`src/rtl/signal_lamp_monitor.sv`:
```
// Lamp decoder and conflict monitor for an 8-lane intersection (4 through, 4 left).
// Optional stuck-code watchdog: define SIGNAL_LAMP_MONITOR_WATCHDOG_EN.
module signal_lamp_monitor #(
    parameter int FLASH_HALF     = 4,
    parameter int MIN_YELLOW     = 2,
    parameter int STARTUP_CYCLES = 8,
    parameter int WDOG_CYCLES    = 64
) (
    input  logic        clk,
    input  logic        reset,
    input  logic [15:0] light_code,
    input  logic        clear_fault,
    output logic [7:0]  lamp_red,
    output logic [7:0]  lamp_yellow,
    output logic [7:0]  lamp_green,
    output logic        fault,
    output logic [2:0]  fault_code,
    output logic [2:0]  fault_lane
);
    typedef enum logic [1:0] {
        S_INIT  = 2'd0,
        S_RUN   = 2'd1,
        S_FAULT = 2'd2
    } state_t;

    localparam logic [1:0]  CODE_GREEN  = 2'b00;
    localparam logic [1:0]  CODE_YELLOW = 2'b01;
    localparam logic [1:0]  CODE_RED    = 2'b10;
    localparam logic [1:0]  CODE_FLASH  = 2'b11;
    localparam logic [15:0] ALL_RED     = 16'hAAAA;
    localparam logic [7:0]  NS_MASK     = 8'h55;
    localparam logic [7:0]  EW_MASK     = 8'hAA;

    localparam int FW = $clog2(FLASH_HALF + 1);
    localparam int IW = $clog2(STARTUP_CYCLES + 1);
    localparam int YW = $clog2(MIN_YELLOW + 1);
    localparam logic [FW-1:0] FLASH_LAST = FW'(FLASH_HALF - 1);
    localparam logic [IW-1:0] INIT_LAST  = IW'(STARTUP_CYCLES - 1);
    localparam logic [YW-1:0] YEL_MIN    = YW'(MIN_YELLOW);

    state_t          state_q, state_d;
    logic [15:0]     cur_q, prev_q;
    logic [FW-1:0]   flash_cnt_q, flash_cnt_d;
    logic            flash_q, flash_d;
    logic [IW-1:0]   init_cnt_q, init_cnt_d;
    logic [YW-1:0]   ydwell_q [8];
    logic [YW-1:0]   ydwell_d [8];
    logic [2:0]      fault_code_q, fault_code_d;
    logic [2:0]      fault_lane_q, fault_lane_d;
    logic            fault_q, fault_d;
    logic [7:0]      lamp_red_q, lamp_red_d;
    logic [7:0]      lamp_yellow_q, lamp_yellow_d;
    logic [7:0]      lamp_green_q, lamp_green_d;

    logic [7:0]      green_s, gy_s, skip_s, short_s, conf_s;
    logic [3:0]      left_s;
    logic            all_red_s;
    logic            wdog_trip_s;
    logic [2:0]      viol_code_s, viol_lane_s;

    function automatic logic [2:0] lowest_lane(input logic [7:0] mask);
        logic [2:0] idx;
        idx = 3'd0;
        for (int i = 7; i >= 0; i--) begin
            idx = mask[i] ? 3'(i) : idx;
        end
        return idx;
    endfunction

    // Green or yellow on the through lane that opposes a left turn.
    function automatic logic opp_busy(input logic [1:0] code);
        return (code == CODE_GREEN) || (code == CODE_YELLOW);
    endfunction

    // Per-lane violation masks and the prioritised fault selection.
    always_comb begin
        green_s = 8'h00;
        gy_s    = 8'h00;
        skip_s  = 8'h00;
        short_s = 8'h00;
        for (int i = 0; i < 8; i++) begin
            green_s[i] = (cur_q[2*i +: 2] == CODE_GREEN);
            gy_s[i]    = green_s[i] || (cur_q[2*i +: 2] == CODE_FLASH);
            skip_s[i]  = (prev_q[2*i +: 2] == CODE_GREEN) && (cur_q[2*i +: 2] == CODE_RED);
            short_s[i] = (prev_q[2*i +: 2] == CODE_YELLOW) && (cur_q[2*i +: 2] == CODE_RED)
                         && (ydwell_q[i] < YEL_MIN);
        end
        if (((|(green_s & NS_MASK)) && (|(gy_s & EW_MASK))) ||
            ((|(green_s & EW_MASK)) && (|(gy_s & NS_MASK)))) begin
            conf_s = green_s;
        end else begin
            conf_s = 8'h00;
        end
        left_s[0]   = green_s[4] && opp_busy(cur_q[5:4]);
        left_s[1]   = green_s[5] && opp_busy(cur_q[7:6]);
        left_s[2]   = green_s[6] && opp_busy(cur_q[1:0]);
        left_s[3]   = green_s[7] && opp_busy(cur_q[3:2]);
        conf_s[7:4] = conf_s[7:4] | left_s;
        conf_s[2]   = conf_s[2] | (left_s[0] & green_s[2]);
        conf_s[3]   = conf_s[3] | (left_s[1] & green_s[3]);
        conf_s[0]   = conf_s[0] | (left_s[2] & green_s[0]);
        conf_s[1]   = conf_s[1] | (left_s[3] & green_s[1]);
        all_red_s   = (cur_q == ALL_RED);

        if (|conf_s) begin
            viol_code_s = 3'd3;
            viol_lane_s = lowest_lane(conf_s);
        end else if (|skip_s) begin
            viol_code_s = 3'd1;
            viol_lane_s = lowest_lane(skip_s);
        end else if (|short_s) begin
            viol_code_s = 3'd2;
            viol_lane_s = lowest_lane(short_s);
        end else if (wdog_trip_s) begin
            viol_code_s = 3'd4;
            viol_lane_s = 3'd0;
        end else begin
            viol_code_s = 3'd0;
            viol_lane_s = 3'd0;
        end
    end

    // Flash generator, yellow dwell counters and the state machine.
    always_comb begin
        flash_cnt_d  = (flash_cnt_q == FLASH_LAST) ? {FW{1'b0}} : flash_cnt_q + FW'(1);
        flash_d      = (flash_cnt_q == FLASH_LAST) ? ~flash_q : flash_q;
        for (int i = 0; i < 8; i++) begin
            if (cur_q[2*i +: 2] == CODE_YELLOW) begin
                ydwell_d[i] = (ydwell_q[i] == YEL_MIN) ? YEL_MIN : ydwell_q[i] + YW'(1);
            end else begin
                ydwell_d[i] = {YW{1'b0}};
            end
        end
        state_d      = state_q;
        init_cnt_d   = init_cnt_q;
        fault_code_d = fault_code_q;
        fault_lane_d = fault_lane_q;
        case (state_q)
            S_INIT: begin
                if (init_cnt_q == INIT_LAST) begin
                    state_d    = S_RUN;
                    init_cnt_d = {IW{1'b0}};
                end else begin
                    init_cnt_d = init_cnt_q + IW'(1);
                end
            end
            S_RUN: begin
                if (viol_code_s != 3'd0) begin
                    state_d      = S_FAULT;
                    fault_code_d = viol_code_s;
                    fault_lane_d = viol_lane_s;
                end else begin
                    state_d = S_RUN;
                end
            end
            S_FAULT: begin
                if (clear_fault && all_red_s) begin
                    state_d      = S_INIT;
                    init_cnt_d   = {IW{1'b0}};
                    fault_code_d = 3'd0;
                    fault_lane_d = 3'd0;
                end else begin
                    state_d = S_FAULT;
                end
            end
            default: begin
                state_d      = S_INIT;
                init_cnt_d   = {IW{1'b0}};
                fault_code_d = 3'd0;
                fault_lane_d = 3'd0;
            end
        endcase
    end

    // Lamp drives follow the state being entered so a fault shows with its flag.
    always_comb begin
        lamp_red_d    = 8'h00;
        lamp_yellow_d = 8'h00;
        lamp_green_d  = 8'h00;
        fault_d       = (state_d == S_FAULT);
        case (state_d)
            S_INIT: begin
                lamp_red_d = 8'hFF;
            end
            S_RUN: begin
                for (int i = 0; i < 8; i++) begin
                    case (cur_q[2*i +: 2])
                        CODE_GREEN:  lamp_green_d[i]  = 1'b1;
                        CODE_YELLOW: lamp_yellow_d[i] = 1'b1;
                        CODE_RED:    lamp_red_d[i]    = 1'b1;
                        CODE_FLASH:  lamp_yellow_d[i] = flash_q;
                        default:     lamp_red_d[i]    = 1'b1;
                    endcase
                end
            end
            S_FAULT: begin
                lamp_red_d = {8{flash_q}};
            end
            default: begin
                lamp_red_d = 8'hFF;
            end
        endcase
    end

`ifdef SIGNAL_LAMP_MONITOR_WATCHDOG_EN
    localparam int WW = $clog2(WDOG_CYCLES + 1);
    localparam logic [WW-1:0] WDOG_LAST = WW'(WDOG_CYCLES - 1);
    logic [WW-1:0] wdog_q, wdog_d;
    logic          stall_s;

    // Count RUN cycles with a frozen code word that is not all red.
    always_comb begin
        stall_s     = (state_q == S_RUN) && (cur_q == prev_q) && (cur_q != ALL_RED);
        if (stall_s) begin
            wdog_d = wdog_q + WW'(1);
        end else begin
            wdog_d = {WW{1'b0}};
        end
        wdog_trip_s = stall_s && (wdog_q == WDOG_LAST);
    end

    // Watchdog counter register.
    always_ff @(posedge clk or negedge reset) begin
        if (!reset) begin
            wdog_q <= {WW{1'b0}};
        end else begin
            wdog_q <= wdog_d;
        end
    end
`else
    // Watchdog compiled out; the parameter stays for a uniform interface.
    assign wdog_trip_s = (WDOG_CYCLES < 0);
`endif

    // State, pipeline and output registers.
    always_ff @(posedge clk or negedge reset) begin
        if (!reset) begin
            state_q       <= S_INIT;
            cur_q         <= ALL_RED;
            prev_q        <= ALL_RED;
            flash_cnt_q   <= {FW{1'b0}};
            flash_q       <= 1'b0;
            init_cnt_q    <= {IW{1'b0}};
            for (int i = 0; i < 8; i++) begin
                ydwell_q[i] <= {YW{1'b0}};
            end
            fault_code_q  <= 3'd0;
            fault_lane_q  <= 3'd0;
            fault_q       <= 1'b0;
            lamp_red_q    <= 8'hFF;
            lamp_yellow_q <= 8'h00;
            lamp_green_q  <= 8'h00;
        end else begin
            state_q       <= state_d;
            cur_q         <= light_code;
            prev_q        <= cur_q;
            flash_cnt_q   <= flash_cnt_d;
            flash_q       <= flash_d;
            init_cnt_q    <= init_cnt_d;
            for (int i = 0; i < 8; i++) begin
                ydwell_q[i] <= ydwell_d[i];
            end
            fault_code_q  <= fault_code_d;
            fault_lane_q  <= fault_lane_d;
            fault_q       <= fault_d;
            lamp_red_q    <= lamp_red_d;
            lamp_yellow_q <= lamp_yellow_d;
            lamp_green_q  <= lamp_green_d;
        end
    end

    assign lamp_red    = lamp_red_q;
    assign lamp_yellow = lamp_yellow_q;
    assign lamp_green  = lamp_green_q;
    assign fault       = fault_q;
    assign fault_code  = fault_code_q;
    assign fault_lane  = fault_lane_q;
endmodule

```
`config.mk`:
```
export PLATFORM = ihp-sg13g2
export DESIGN_NAME = signal_lamp_monitor
export DESIGN_NICKNAME = d
export VERILOG_FILES = /design/src/rtl/signal_lamp_monitor.sv
export SDC_FILE = /design/constraint.sdc
export NUM_CORES = 1
export LEC_CHECK = 0
export BUFFER_PORTS_ARGS = -buffer_cell sg13g2_buf_4
export CAP_MARGIN = 25
export CORE_MARGIN = 20
export CORE_UTILIZATION = 42
export CTS_BUF_LIST = sg13g2_buf_16
export DETAILED_ROUTE_END_ITERATION = 8
export GPL_TIMING_DRIVEN = 0
export PLACE_DENSITY_LB_ADDON = 0.08
export SLEW_MARGIN = 0
export SYNTH_ARGS = -nofsm -noshare
export SYNTH_HDL_FRONTEND = slang
export SYNTH_SLANG_ARGS = --single-unit
```
`constraint.sdc`:
```
create_clock -name clk -period 3.4 [get_ports clk]
set_input_delay 1.02 -clock clk [delete_from_list [all_inputs] [get_ports clk]]
set_output_delay 1.02 -clock clk [all_outputs]
set_load 0.005 [all_outputs]
```
Word-level counts from Yosys, hierarchy flattened
Cells that the tools add are included.

Bits in registers: 89. Latch bits: 0. RAM bits: 0. ROM bits: 0. Output and inout port bits: 31. Logic and storage cells: 257. Memories: 0.

Add/subtract/negate cells: 10. Multipliers: 0. Divide/modulo/power cells: 0. $lt $le $gt $ge: 8. Equality and inequality tests: 49. Shift-type cells: 0. Mux-type cells: 87. Bitwise gates (word level): 12. Reduce and logical (&&, ||, !) cells: 71.

Operators by type and width (number): 3-bit 2-to-1 mux (33); 2-bit equality test (second input constant) (26); 2-bit 2-to-1 mux (20); 2-bit by 1-bit equality test with 1-bit output (second input constant) (18); 2-bit zero test (17); 1-bit logical AND (31); 8-bit 2-to-1 mux (3); 8-bit OR reduction (3); 3-bit case mux with 3 select lines (2); 2-bit by 1-bit adder with 2-bit output (second input constant) (8); 16-bit equality test (second input constant) (1); 2-bit < comparator (second input constant) (8); 1-bit 2-to-1 mux (16); 1-bit case mux with 2 select lines (8); 8-bit case mux with 2 select lines (1); 4-bit OR reduction (4); 1-bit logical OR (13); 4-bit case mux with 3 select lines (1); 4-bit 2-to-1 mux (2); 2-bit case mux with 3 select lines (1); 4-bit by 1-bit adder with 4-bit output (second input constant) (1); 1-bit AND (4); 4-bit by 3-bit equality test with 1-bit output (second input constant) (1); 2-bit != test (second input constant) (2); other kinds (8) (13).

Depth between registers and ports, before layout
Gate-level depths: netlist of the first run.

Word-level depth: 18. Gate-level depth with buffers: 9. Gate-level depth less buffers: 9.

Least setup slack after synthesis of the first run
Ideal clock, no wire load.

Path type: input port to flip-flop. From: input port clear_fault. To: register fault_code_q[0], in the netlist fault_code[0]. Arrival: 1.792 ns. Required time: 3.270 ns. Setup slack: 1.479 ns. Stages on the path: 7. Path buffers: 0. Cell sequence: nand2_1 nor3_1 nor3_1 inv_1 a22oi_1 nand2_1 o21ai_1.

Longest elaborated chain between the ends: 3.

Ends and longest elaborated chain: start: declaration (RTL line 12) `input logic clear_fault,`; 1-bit logical AND (RTL line 157) `if (clear_fault && all_red_s) begin`; 2-bit != test (no line); 3-bit AND reduction (no line); end signal: assignment (RTL line 263) `fault_code_q <= fault_code_d;`; end: declaration (RTL line 48) `logic [2:0] fault_code_q, fault_code_d;`.

No other way between the ends. A chain may end at the register's enable or synchronous reset.

Worst setup path in the final report of the first run
From: register cur_q[10]. To: register lamp_green_q[0], in the netlist lamp_green[0].

Longest elaborated chain between the ends: 14.

Ends and longest elaborated chain: start: declaration (RTL line 42) `logic [15:0] cur_q, prev_q;`; start signal: assignment (RTL line 255) `cur_q <= light_code;`; 2-bit equality test / 2-bit zero test (equally long branches) (RTL line 83, 82); 1-bit logical OR (RTL line 83) `gy_s[i] = green_s[i] || (cur_q[2*i +: 2] == CODE_FLASH);`; 4-bit OR reduction (RTL line 88) `if (((|(green_s & NS_MASK)) && (|(gy_s & EW_MASK))) ||`; 1-bit logical AND (RTL line 88); 1-bit logical OR (RTL line 88); 8-bit 2-to-1 mux (RTL line 88); 1-bit OR, or another cell as far along (RTL line 101) `conf_s[0] = conf_s[0] | (left_s[2] & green_s[0]);`; 8-bit OR reduction (RTL line 105) `if (|conf_s) begin`; 3-bit 2-to-1 mux (RTL line 105); 3-bit nonzero test (RTL line 148) `if (viol_code_s != 3'd0) begin`; 2-bit 2-to-1 mux (RTL line 148); 2-bit case mux with 3 select lines * (RTL line 138) `case (state_q)`; 2-bit by 1-bit equality test with 1-bit output * (RTL line 181) `case (state_d)`; 8-bit 2-to-1 mux * (RTL line 181); net lamp_green_d[0] (RTL line 53) `logic [7:0] lamp_green_q, lamp_green_d;`; end signal: assignment (RTL line 268) `lamp_green_q <= lamp_green_d;`; end: declaration (RTL line 53).

The timed path passes the listed nets; every way through them passes the cells marked *.

==> results of run 1 <==
worst paths after layout:
kind / from / end / slack (ns) / cells past startpoint
min in group asynchronous: reset / prev_q[15] / 1.28 / 3
min reg2reg: cur_q[6] / prev_q[6] / 0.26 / 0
min: cur_q[6] / prev_q[6] / 0.26 / 0
max in group asynchronous: reset / lamp_red[1] / 1.77 / 4
max: cur_q[10] / lamp_green[0] / 1.28 / 10
max reg2reg: cur_q[10] / lamp_green[0] / 1.28 / 10
flip-flops by register name (all words and copies together), names as in the netlist, 2 cells and up:
register and cells:
cur_q 16, prev_q 16, ydwell_q 16, lamp_green 8, lamp_red 8, lamp_yellow 8
init_cnt_q 4, fault_lane 3, flash_cnt_q 3, fault_code 2
metal layers:
layer	global-route usage, %	vias up	share of wire (%)
Metal1	-	1449	-
Metal5	0	-	0.20
Metal4	0.114	5	1.7
Metal3	10.3	37	48
Metal2	14.2	1241	51
cells in the mapped netlist, types with 4 or more instances:
cell	n
a221oi_1	5
xnor2_1	8
nand3_1	8
nor2b_1	6
nand2_1	27
inv_1	37
and2_1	4
a21oi_1	24
nor2_1	42
nor3_1	16
nand4_1	16
o21ai_1	25
dfrbpq_1	87
nand2b_1	17
nand3b_1	6
cells in the final DEF, fill, tap and decap left out, types with 2 or more instances in the layout:
master | Yosys | layout
buf_4 | 1 | 49
nand3b_1 | 6 | 6
and2_1 | 4 | 4
a22oi_1 | 2 | 2
nor2_1 | 42 | 42
nor3_1 | 16 | 16
nand4_1 | 16 | 16
or4_1 | 2 | 2
nand2b_1 | 17 | 17
a21oi_1 | 24 | 24
and4_1 | 2 | 2
buf_16 | 0 | 17
nor2b_1 | 6 | 6
buf_1 | 3 | 23
a21oi_2 | 2 | 2
o21ai_1 | 25 | 25
dfrbpq_1 | 87 | 87
nand3_1 | 8 | 8
a21o_1 | 3 | 3
a221oi_1 | 5 | 5
xor2_1 | 3 | 3
nor4_1 | 2 | 2
inv_1 | 37 | 46
or2_1 | 3 | 3
nand2_1 | 27 | 27
xnor2_1 | 8 | 8
stage by stage:
step	hold slack [ns]	worst slack, ns
after floorplan	0.229	1.48
after global routing	0.239	1.11
after global placement	0.250	1.20
after CTS	0.256	1.28
final	0.256	1.28
after detailed placement	0.247	1.24
cell type report:
cell class,count,area (sq um),share of cell area [%]
flip-flops and latches,87,4260,51.3
multi-input cells,226,2130,25.6
tie cells,1,7.26,0.0874
repair buffers,68,842,10.1
inverters,38,209,2.51
clock buffers,17,771,9.29
clock inverters,9,49.0,0.590
plain buffers,4,36.3,0.437
cell families after synthesis:
kind of cell	share of synthesized area [%]
flops	64.2
simple gates	20.5
compound gates	9.12
xor+xnor	2.40
other cells	0.109
buf+inv	3.69
worst register-to-register path, delay by kind of cell, from the launching register on:
kind                   cells  stage delay [ns]
flip-flops                 1             0.26
AND/OR/NAND/NOR            5             0.88
buffers and inverters      2             0.31
AO/OA/AOI/OAI              3             0.55
power groups by stage:
stage,registers [W],logic (W),clock network (W)
floorplan,0.00140,0.0000500,0
global placement,0.00140,0.0000864,0
detailed placement,0.00140,0.0000924,0
CTS,0.00139,0.0000926,0.00106
global route,0.00140,0.000102,0.00110
finish,0.00139,0.0000922,0.00104
==> flow_results.xml, run 1 <==
<?xml version="1.0" encoding="UTF-8"?>
<metrics>
  <group name="setup_path">
    <metric name="critical_path.startpoint_type" unit="">flop</metric>
    <metric name="critical_path.most_common_cell" unit="">a21oi_2</metric>
    <metric name="critical_path.top_delay_family" unit="">simple AND/OR/NAND/NOR gates</metric>
    <metric name="cp_slowest_cell" unit="">or4_1</metric>
    <metric name="critPathMaxStageDelay" unit="ns">0.28</metric>
    <metric name="crit_path_end_kind" unit="">flop</metric>
    <metric name="maximum_fanout_count_along_the_critical_path" unit="">8</metric>
    <metric name="worstPathArrival" unit="ns">2.20</metric>
    <metric name="setup.worst_path.class" unit="">flop to flop</metric>
    <metric name="crit_required" unit="ns">3.48</metric>
    <metric name="timing.critical_path.cells" unit="">nand2b_1 &gt; nand4_1 &gt; a21oi_2 &gt; a21oi_1 &gt; or4_1 &gt; nor3_2 &gt; a21oi_2 &gt; buf_4 &gt; buf_1 &gt; nor2_1</metric>
    <metric name="worst-path-buf-inv" unit="">2</metric>
  </group>
  <group name="cts">
    <metric name="clock_latency" unit="ns">0.22</metric>
    <metric name="cts_inserted_buffers" unit="">17</metric>
    <metric name="ctsHtreeMaxLevel" unit="">4</metric>
    <metric name="path_clk_slew" unit="ns">0.03</metric>
    <metric name="clk_path_buf_depth" unit="">2</metric>
    <metric name="cts-root-buf" unit="">buf_16</metric>
    <metric name="cts_hold_buf" unit="">0</metric>
    <metric name="tritoncts" unit="">done</metric>
    <metric name="cts_post_setup_buffers_inserted" unit="">0</metric>
    <metric name="postCtsResizedCells" unit="">0</metric>
    <metric name="numClockSinks" unit="">87</metric>
  </group>
  <group name="yosys">
    <metric name="synth_ff_type" unit="">dfrbpq_1</metric>
    <metric name="postSynthAreaPerCell" unit="sq um">18.7</metric>
    <metric name="synth.ff_latch_count" unit="">87</metric>
    <metric name="synthesis.yosys.warnings" unit="">1</metric>
    <metric name="post_synth_num_cell_types" unit="">30</metric>
    <metric name="synth_seq_area_share" unit="%">64.2</metric>
    <metric name="synthesis.nets" unit="">375</metric>
    <metric name="synth.cell_area" unit="sq um">6640</metric>
    <metric name="synth.largest_area_cell" unit="">dfrbpq_1</metric>
    <metric name="yosys-top-cells-area" unit="">dfrbpq_1, nor2_1, o21ai_1</metric>
    <metric name="synth_top_cell_area_share" unit="%">64.2</metric>
    <metric name="postSynthCellCount" unit="">356</metric>
  </group>
  <group name="route">
    <metric name="final_antenna_net_count" unit="">0</metric>
    <metric name="metal3_wirelength" unit="mm">5.44</metric>
    <metric name="totalWireLength" unit="mm">11.4</metric>
    <metric name="drt-pass1-iter-count" unit="">4</metric>
    <metric name="route.layer.metal2.wl" unit="mm">5.78</metric>
    <metric name="routed-wl-metal4" unit="microns">193</metric>
    <metric name="routedWlPerCell" unit="microns">25.4</metric>
    <metric name="via_to_cell_ratio" unit="">6.07</metric>
    <metric name="initialDrtViolationCount" unit="">117</metric>
    <metric name="dr_total_vias" unit="">2732</metric>
    <metric name="route.detailed.drc" unit="">0</metric>
  </group>
  <group name="cells_and_area">
    <metric name="final_net_count" unit="">462</metric>
    <metric name="post_layout_cell_count" unit="">450</metric>
    <metric name="layout.filler_cells" unit="">809</metric>
    <metric name="flow.area_growth_from_synthesis" unit="%">25.0</metric>
    <metric name="final_cell_area" unit="sq um">8300</metric>
    <metric name="diodes" unit="">0</metric>
    <metric name="finalCoreUtilization" unit="%">54.8</metric>
    <metric name="layout_cell_share_with_drive_strength_beyond_1" unit="%">15.8</metric>
  </group>
  <group name="place">
    <metric name="placed_standard_cell_area" unit="sq um">7480</metric>
    <metric name="portBuffers" unit="">48</metric>
    <metric name="placed_cells" unit="">424</metric>
    <metric name="place.detailed.hpwl" unit="mm">8.77</metric>
    <metric name="place_congestion" unit="">0.507</metric>
  </group>
  <group name="run_status">
    <metric name="violated_checks" unit="">max-fanout violations</metric>
    <metric name="run_status" unit="">finished with violations</metric>
  </group>
  <group name="floorplanning">
    <metric name="ioPinCount" unit="">50</metric>
    <metric name="start_util" unit="%">43.8</metric>
    <metric name="tapCellCount" unit="">0</metric>
    <metric name="die_area" unit="sq um">27500</metric>
    <metric name="vertical_extent_of_the_die" unit="microns">166</metric>
    <metric name="area_of_the_core" unit="sq um">15200</metric>
    <metric name="row_count" unit="">32</metric>
    <metric name="chipWidth" unit="microns">166</metric>
  </group>
  <group name="timing">
    <metric name="finalCriticalPeriod" unit="ns">2.12</metric>
    <metric name="final-max-slew-violation-count" unit="">0</metric>
    <metric name="worst_pin_slew" unit="ns">0.292</metric>
    <metric name="slew_headroom" unit="%">88.4</metric>
    <metric name="achievable-frequency" unit="MHz">471</metric>
    <metric name="min_period_over_period" unit="%">62.5</metric>
    <metric name="final_hold_viol_count" unit="">0</metric>
    <metric name="setup_total_negative_slack" unit="ns">0</metric>
    <metric name="setup_viol_count_final" unit="">0</metric>
    <metric name="finClkSkew" unit="ns">0.0119</metric>
    <metric name="grt_setup_unrepaired" unit="">false</metric>
    <metric name="drv_fanout" unit="">1</metric>
  </group>
  <group name="global_routing">
    <metric name="number_of_antenna_violations_at_the_first_check_in_global_routing" unit="">0</metric>
    <metric name="grt_util_all_layers" unit="%">6.02</metric>
    <metric name="first_global_vias" unit="">2904</metric>
    <metric name="largest_net_degree_at_the_start_of_global_routing" unit="">17</metric>
    <metric name="globalRouteOverflowTotal" unit="">0</metric>
    <metric name="grt_pass1_wl" unit="mm">18.7</metric>
  </group>
  <group name="job">
    <metric name="maxCapViolCount" unit="">0</metric>
  </group>
  <group name="hold_path">
    <metric name="min-delay-path-class" unit="">flop to flop</metric>
  </group>
  <group name="power_and_ir_drop">
    <metric name="power.share.combinational" unit="%">3.6</metric>
    <metric name="fin_total_pwr" unit="W">0.00253</metric>
    <metric name="p_int" unit="W">0.00215</metric>
    <metric name="netSwitchingPower" unit="W">0.000384</metric>
    <metric name="netSwitchingFraction" unit="%">15.2</metric>
    <metric name="share_seq_of_total_power" unit="%">55.1</metric>
    <metric name="clock_network_fraction_of_design_power" unit="%">41.2</metric>
    <metric name="powerDensity" unit="nW/um^2">305</metric>
    <metric name="static-leakage-power" unit="nW">489</metric>
    <metric name="maximum_vdd_ir_drop" unit="uV">8340</metric>
  </group>
</metrics>
No activity file was read; power rests on OpenSTA's default activity.
==> run 2: changes to the inputs <==
- clock period: 3.4 -> 1.9 ns (I/O delays scaled with it)
==> run 2 against run 1 <==
Against the previous run:
- non-clock buffer count up 19
- highest routed layer is now Metal4
- final cell count up 4.2%
- sequential share of layout area down 1.2 points
- clock skew up 0.0013 ns
- wire length up 4.4%
- setup slack worse by 1.2 ns
- via count up 3.8%
- largest cell class unchanged
- the flow still finishes with violations (max-fanout violations)
- utilization up 1.5 points
==> flow_results.xml, run 2 (synthesis gave the netlist of run 1 again) <==
<?xml version="1.0" encoding="UTF-8"?>
<metrics>
  <group name="setup_path">
    <metric name="critical_path.startpoint_type" unit="">flop</metric>
    <metric name="cp-startpoint" unit="">cur_q[14]</metric>
    <metric name="reg2reg_from" unit="">cur_q[14]</metric>
    <metric name="setup.worst_path.class" unit="">flop to flop</metric>
    <metric name="crit_path_end_kind" unit="">flop</metric>
    <metric name="worstPathArrival" unit="ns">1.88</metric>
    <metric name="crit_required" unit="ns">1.99</metric>
    <metric name="maximum_fanout_count_along_the_critical_path" unit="">6</metric>
  </group>
  <group name="timing">
    <metric name="finalCriticalPeriod" unit="ns">1.79</metric>
    <metric name="final-max-slew-violation-count" unit="">0</metric>
    <metric name="finClkSkew" unit="ns">0.0132</metric>
    <metric name="setup_total_negative_slack" unit="ns">0</metric>
    <metric name="final_hold_viol_count" unit="">0</metric>
    <metric name="achievable-frequency" unit="MHz">558</metric>
    <metric name="drv_fanout" unit="">1</metric>
    <metric name="slew_headroom" unit="%">89.6</metric>
    <metric name="setup_viol_count_final" unit="">0</metric>
    <metric name="worst_pin_slew" unit="ns">0.261</metric>
    <metric name="min_period_over_period" unit="%">94.3</metric>
  </group>
  <group name="route">
    <metric name="initialDrtViolationCount" unit="">127</metric>
    <metric name="uppermost_signal_routing_layer_after_detailed_routing" unit="">Metal4</metric>
    <metric name="route.detailed.drc" unit="">0</metric>
    <metric name="route.layer.metal2.wl" unit="mm">5.98</metric>
    <metric name="via_to_cell_ratio" unit="">6.04</metric>
    <metric name="metal3_wirelength" unit="mm">5.54</metric>
    <metric name="dr_total_vias" unit="">2835</metric>
    <metric name="drt-pass1-iter-count" unit="">4</metric>
    <metric name="totalWireLength" unit="mm">11.9</metric>
    <metric name="routedWlPerCell" unit="microns">25.5</metric>
    <metric name="routed-wl-metal4" unit="microns">420</metric>
    <metric name="final_antenna_net_count" unit="">0</metric>
  </group>
  <group name="place">
    <metric name="placed_cells" unit="">424</metric>
    <metric name="place_congestion" unit="">0.507</metric>
    <metric name="portBuffers" unit="">48</metric>
    <metric name="place.detailed.hpwl" unit="mm">8.77</metric>
  </group>
  <group name="cts">
    <metric name="cts_hold_buf" unit="">0</metric>
    <metric name="cts-root-buf" unit="">buf_16</metric>
    <metric name="clk_path_buf_depth" unit="">2</metric>
    <metric name="ctsHtreeMaxLevel" unit="">4</metric>
    <metric name="numClockSinks" unit="">87</metric>
    <metric name="cts_inserted_buffers" unit="">17</metric>
    <metric name="tritoncts" unit="">done</metric>
    <metric name="path_clk_slew" unit="ns">0.02</metric>
    <metric name="clock_latency" unit="ns">0.22</metric>
  </group>
  <group name="global_routing">
    <metric name="number_of_antenna_violations_at_the_first_check_in_global_routing" unit="">0</metric>
    <metric name="globalRouteOverflowTotal" unit="">0</metric>
    <metric name="grt_util_all_layers" unit="%">6.09</metric>
    <metric name="grt_pass1_wl" unit="mm">18.9</metric>
    <metric name="first_global_vias" unit="">2946</metric>
    <metric name="largest_net_degree_at_the_start_of_global_routing" unit="">17</metric>
  </group>
  <group name="power_and_ir_drop">
    <metric name="powerDensity" unit="nW/um^2">534</metric>
    <metric name="static-leakage-power" unit="nW">480</metric>
    <metric name="maximum_vdd_ir_drop" unit="uV">15000</metric>
  </group>
  <group name="cells_and_area">
    <metric name="post_layout_cell_count" unit="">469</metric>
    <metric name="most_common_library_cell_in_the_layout_ignoring_fill_and_taps" unit="">dfrbpq_1</metric>
    <metric name="final_net_count" unit="">481</metric>
    <metric name="flow.area_growth_from_synthesis" unit="%">28.5</metric>
    <metric name="biggestRegsByFlops" unit="">cur_q x16, prev_q x16, ydwell_q x16</metric>
    <metric name="diodes" unit="">0</metric>
    <metric name="layout_cell_share_with_drive_strength_beyond_1" unit="%">20.3</metric>
    <metric name="most_used_cells_in_the_layout_excluding_fill_and_tap_cells" unit="">dfrbpq_1, buf_4, inv_1</metric>
  </group>
  <group name="floorplanning">
    <metric name="area_of_the_core" unit="sq um">15200</metric>
    <metric name="ioPinCount" unit="">50</metric>
    <metric name="die_area" unit="sq um">27500</metric>
    <metric name="chipWidth" unit="microns">166</metric>
    <metric name="start_util" unit="%">43.8</metric>
    <metric name="row_count" unit="">32</metric>
    <metric name="tapCellCount" unit="">0</metric>
    <metric name="vertical_extent_of_the_die" unit="microns">166</metric>
  </group>
  <group name="job">
    <metric name="maxCapViolCount" unit="">0</metric>
  </group>
  <group name="hold_path">
    <metric name="min-delay-path-class" unit="">flop to flop</metric>
    <metric name="hold_start" unit="">cur_q[2]</metric>
  </group>
  <group name="run_status">
    <metric name="run_status" unit="">finished with violations</metric>
    <metric name="violated_checks" unit="">max-fanout violations</metric>
  </group>
</metrics>
[run 2: cell count changes in the layout (fill, tap and decap cells not counted), moves of 2 or more]
cell,previous run,this run
a21oi_2,2,4
nand2b_1,17,13
a21oi_1,24,22
dfrbpq_2,0,9
nand2b_2,0,4
nand2_1,27,25
dfrbpq_1,87,78
nand2_2,0,2
buf_1,23,36
buf_2,0,4
[run 2: path summary, 6_finish.rpt]
check	end	slack, ns	cells past startpoint
max reg2reg	fault_code[0]	0.11	12
min in group asynchronous	prev_q[15]	0.83	3
min reg2reg	prev_q[2]	0.24	0
min	prev_q[2]	0.24	0
max in group asynchronous	lamp_red[1]	0.71	4
max	fault_code[0]	0.11	12
[run 2: metrics by stage]
| stage | utilization (%) | hold slack, ns | power [W] | setup WS [ns] | cell area, sq um |
|---|---|---|---|---|---|
| 2_1_floorplan | - | 0.229 | 0.00259 | 0.337 | 6640 |
| 3_3_place_gp | 48.4 | 0.250 | 0.00267 | -0.0820 | 7340 |
| 3_5_place_dp | 49.4 | 0.247 | 0.00268 | -0.215 | 7480 |
| 4_1_cts | 55.1 | 0.256 | 0.00457 | 0.0152 | 8360 |
| 5_1_grt | 56.3 | 0.248 | 0.00468 | -0.0269 | 8530 |
| 6_report | 56.3 | 0.243 | 0.00455 | 0.107 | 8530 |
[run 2: critical path, cell delays in order (launching register included)]
cell and delay [ns]:
dfrbpq_1 0.23, nand2b_2 0.14, nand4_1 0.16, nor2b_2 0.12, buf_2 0.12, a21oi_2 0.07
or4_1 0.26, buf_1 0.10, buf_1 0.07, buf_1 0.07, o21ai_1 0.14, nand2_2 0.10
o21ai_1 0.09
[run 2: what timing repair did]
action,CTS,global route
endpoints found under the setup margin,18,22
pin swaps,1,7
gates resized for setup,0,24
setup buffers,6,13
[run 2: area by class of cell]
type | instances | area (sq um)
fill | 789 | 6620
clock inverter | 9 | 49.0
inverter | 38 | 209
multi-input combinational | 226 | 2170
buffer | 4 | 38.1
clock buffer | 17 | 771
tie | 1 | 7.26
timing repair buffer | 87 | 1010
sequential | 87 | 4280
[run 2: where the power goes]
part / switching, W / internal (W)
clock: 0.000567 / 0.00130
combinational: 0.000101 / 0.0000806
sequential: 0.0000318 / 0.00247
[run 2: routing by layer]
| metal | up-vias | GRT usage (%) |
|---|---|---|
| Metal5 | - | 0 |
| Metal4 | 0 | 0.146 |
| Metal1 | 1485 | - |
| Metal2 | 1292 | 14.4 |
| Metal3 | 58 | 10.3 |
==> run 3: changes to the inputs <==
- BUFFER_PORTS_ARGS: -buffer_cell sg13g2_buf_4 -> -buffer_cell sg13g2_buf_2
==> run 3 against run 2 <==
Against the previous run:
- sequential share of layout area increased by 2.0 points
- the run still ends with max-fanout violations unresolved
- utilization decreased by 2.2 points
- non-clock buffer count decreased by 5
- global-route usage decreased by 0.085 points
- largest power group unchanged
- fmax increased by 0.39%
- combinational power decreased by 9%
- highest routed layer unchanged
- first-iteration DRC count increased by 3.1%
- worst hold slack got worse by 0.0039 ns
- sequential cell count unchanged
- final cell count decreased by 1.1%
==> flow_results.xml, run 3 (synthesis gave the netlist of run 1 again) <==
<?xml version="1.0" encoding="UTF-8"?>
<metrics>
  <group name="run_status">
    <metric name="run_status" unit="">finished with violations</metric>
    <metric name="violated_checks" unit="">max-fanout violations</metric>
  </group>
  <group name="global_routing">
    <metric name="first_global_vias" unit="">2864</metric>
    <metric name="largest_net_degree_at_the_start_of_global_routing" unit="">17</metric>
    <metric name="number_of_antenna_violations_at_the_first_check_in_global_routing" unit="">0</metric>
    <metric name="globalRouteOverflowTotal" unit="">0</metric>
    <metric name="grt_pass1_wl" unit="mm">18.6</metric>
    <metric name="grt_util_all_layers" unit="%">6.00</metric>
  </group>
  <group name="setup_path">
    <metric name="ff2ff_path_depth" unit="">10</metric>
    <metric name="crit_required" unit="ns">1.98</metric>
    <metric name="critical_path.startpoint_type" unit="">flop</metric>
    <metric name="cp_slowest_cell" unit="">or4_1</metric>
    <metric name="critical_path.most_common_cell" unit="">a21oi_1</metric>
    <metric name="reg2reg_from" unit="">cur_q[4]</metric>
    <metric name="r2r_slack" unit="ns">0.11</metric>
    <metric name="critPathMaxStageDelay" unit="ns">0.27</metric>
    <metric name="timing.critical_path.cells" unit="">nand2b_1 &gt; nand4_1 &gt; a21oi_2 &gt; a21oi_1 &gt; or4_1 &gt; nor3_2 &gt; buf_1 &gt; o21ai_1 &gt; buf_2 &gt; a21oi_1</metric>
    <metric name="maximum_fanout_count_along_the_critical_path" unit="">8</metric>
    <metric name="setup.worst_path.class" unit="">flop to flop</metric>
    <metric name="crit_path_end_kind" unit="">flop</metric>
    <metric name="worstPathArrival" unit="ns">1.86</metric>
    <metric name="worst_flop_to_flop_path_endpoint" unit="">lamp_red[4]</metric>
  </group>
  <group name="floorplanning">
    <metric name="chipWidth" unit="microns">166</metric>
    <metric name="die_area" unit="sq um">27500</metric>
    <metric name="area_of_the_core" unit="sq um">15200</metric>
    <metric name="ioPinCount" unit="">50</metric>
    <metric name="vertical_extent_of_the_die" unit="microns">166</metric>
    <metric name="start_util" unit="%">43.8</metric>
    <metric name="tapCellCount" unit="">0</metric>
    <metric name="row_count" unit="">32</metric>
  </group>
  <group name="place">
    <metric name="place.detailed.hpwl" unit="mm">8.71</metric>
    <metric name="place_congestion" unit="">0.507</metric>
    <metric name="portBuffers" unit="">48</metric>
  </group>
  <group name="cts">
    <metric name="tritoncts" unit="">done</metric>
    <metric name="cts-root-buf" unit="">buf_16</metric>
    <metric name="clock_latency" unit="ns">0.22</metric>
    <metric name="path_clk_slew" unit="ns">0.03</metric>
    <metric name="cts_inserted_buffers" unit="">17</metric>
    <metric name="clk_path_buf_depth" unit="">2</metric>
    <metric name="cts_hold_buf" unit="">0</metric>
    <metric name="numClockSinks" unit="">87</metric>
    <metric name="ctsHtreeMaxLevel" unit="">4</metric>
  </group>
  <group name="cells_and_area">
    <metric name="biggestRegsByFlops" unit="">cur_q x16, prev_q x16, ydwell_q x16</metric>
    <metric name="most_common_library_cell_in_the_layout_ignoring_fill_and_taps" unit="">dfrbpq_1</metric>
    <metric name="flow.area_growth_from_synthesis" unit="%">23.5</metric>
    <metric name="diodes" unit="">0</metric>
    <metric name="final_net_count" unit="">476</metric>
    <metric name="layout_cell_share_with_drive_strength_beyond_1" unit="%">19.8</metric>
    <metric name="most_used_cells_in_the_layout_excluding_fill_and_tap_cells" unit="">dfrbpq_1, buf_2, inv_1</metric>
  </group>
  <group name="route">
    <metric name="routedWlPerCell" unit="microns">25.3</metric>
    <metric name="initialDrtViolationCount" unit="">131</metric>
    <metric name="dr_total_vias" unit="">2751</metric>
    <metric name="totalWireLength" unit="mm">11.7</metric>
    <metric name="route.detailed.drc" unit="">0</metric>
    <metric name="drt-pass1-iter-count" unit="">4</metric>
    <metric name="final_antenna_net_count" unit="">0</metric>
    <metric name="via_to_cell_ratio" unit="">5.93</metric>
  </group>
  <group name="hold_path">
    <metric name="hold_start" unit="">cur_q[14]</metric>
    <metric name="min-delay-path-class" unit="">flop to flop</metric>
    <metric name="worstHoldEndpoint" unit="">prev_q[14]</metric>
    <metric name="number_of_stages_on_the_worst_hold_path" unit="">0</metric>
  </group>
  <group name="timing">
    <metric name="final-max-slew-violation-count" unit="">0</metric>
    <metric name="min_period_over_period" unit="%">94.0</metric>
    <metric name="final_hold_viol_count" unit="">0</metric>
    <metric name="slew_headroom" unit="%">89.8</metric>
    <metric name="setup_viol_count_final" unit="">0</metric>
    <metric name="drv_fanout" unit="">1</metric>
    <metric name="final.hold.worst_slack" unit="ns">0.239</metric>
    <metric name="worst_pin_slew" unit="ns">0.255</metric>
    <metric name="achievable-frequency" unit="MHz">560</metric>
    <metric name="finClkSkew" unit="ns">0.0107</metric>
    <metric name="setup_total_negative_slack" unit="ns">0</metric>
    <metric name="finalCriticalPeriod" unit="ns">1.79</metric>
  </group>
  <group name="power_and_ir_drop">
    <metric name="static-leakage-power" unit="nW">481</metric>
    <metric name="maximum_vdd_ir_drop" unit="uV">9570</metric>
    <metric name="powerDensity" unit="nW/um^2">554</metric>
  </group>
  <group name="job">
    <metric name="maxCapViolCount" unit="">0</metric>
  </group>
</metrics>
==> run 3: power breakdown <==
group / switching, W / internal [W]
sequential: 0.0000308 / 0.00247
combinational: 0.0000968 / 0.0000686
clock: 0.000574 / 0.00130
==> run 3: worst max path at each step <==
stage          startpoint        endpoint  slack (ns)
2_1_floorplan   cur_q[10]  lamp_yellow[5]        0.34
3_3_place_gp    cur_q[10]   lamp_green[3]       -0.09
3_5_place_dp    cur_q[10]   lamp_green[3]       -0.24
4_1_cts         cur_q[10]     lamp_red[5]        0.01
5_1_grt         cur_q[10]     lamp_red[5]      -0.004
6_report         cur_q[4]     lamp_red[4]        0.11
==> run 3: what timing repair did <==
action / 4_1_cts / 5_1_grt
gates resized for setup: 0 / 20
setup buffers: 5 / 8
endpoints found under the setup margin: 18 / 22
pin swaps: 1 / 6
hold endpoints to repair: 0 / 0
==> run 3: final cells by class <==
class	instances	area, sq um
Fill cell	862	6950
Sequential cell	87	4280
Multi-Input combinational cell	226	2160
Clock buffer	17	771
Timing Repair Buffer	82	693
Inverter	38	209
Clock inverter	9	49.0
Buffer	4	38.1
Tie cell	1	7.26
==> run 3: through the flow <==
step / total power [W] / instances / instance area [sq um] / worst slack [ns] / util [%]
finish: 0.00455 / 464 / 8210 / 0.114 / 54.2
global route: 0.00466 / 464 / 8210 / -0.00438 / 54.2
CTS: 0.00456 / 456 / 8090 / 0.0143 / 53.4
detailed placement: 0.00267 / 425 / 7230 / -0.245 / 47.7
global placement: 0.00266 / 404 / 7080 / -0.0852 / 46.7
floorplan: 0.00259 / 356 / 6640 / 0.337 / -
==> run 3: metal layers <==
metal	routed length, microns	global-route usage [%]	part of all wire [%]	up-vias
Metal2	5860	14.3	50	1230
Metal1	-	-	-	1478
Metal3	5480	10.2	47	43
Metal4	384	0	3.3	0
Metal5	0	0	0	-
==> run 3: worst max-delay path: cells and delay by family, from the launching register on <==
kind / cells / cell delay (ns)
and+or+nand+nor: 4 / 0.70
AOI/OAI and AO/OA: 4 / 0.45
buffers and inverters: 2 / 0.26
DFF: 1 / 0.24
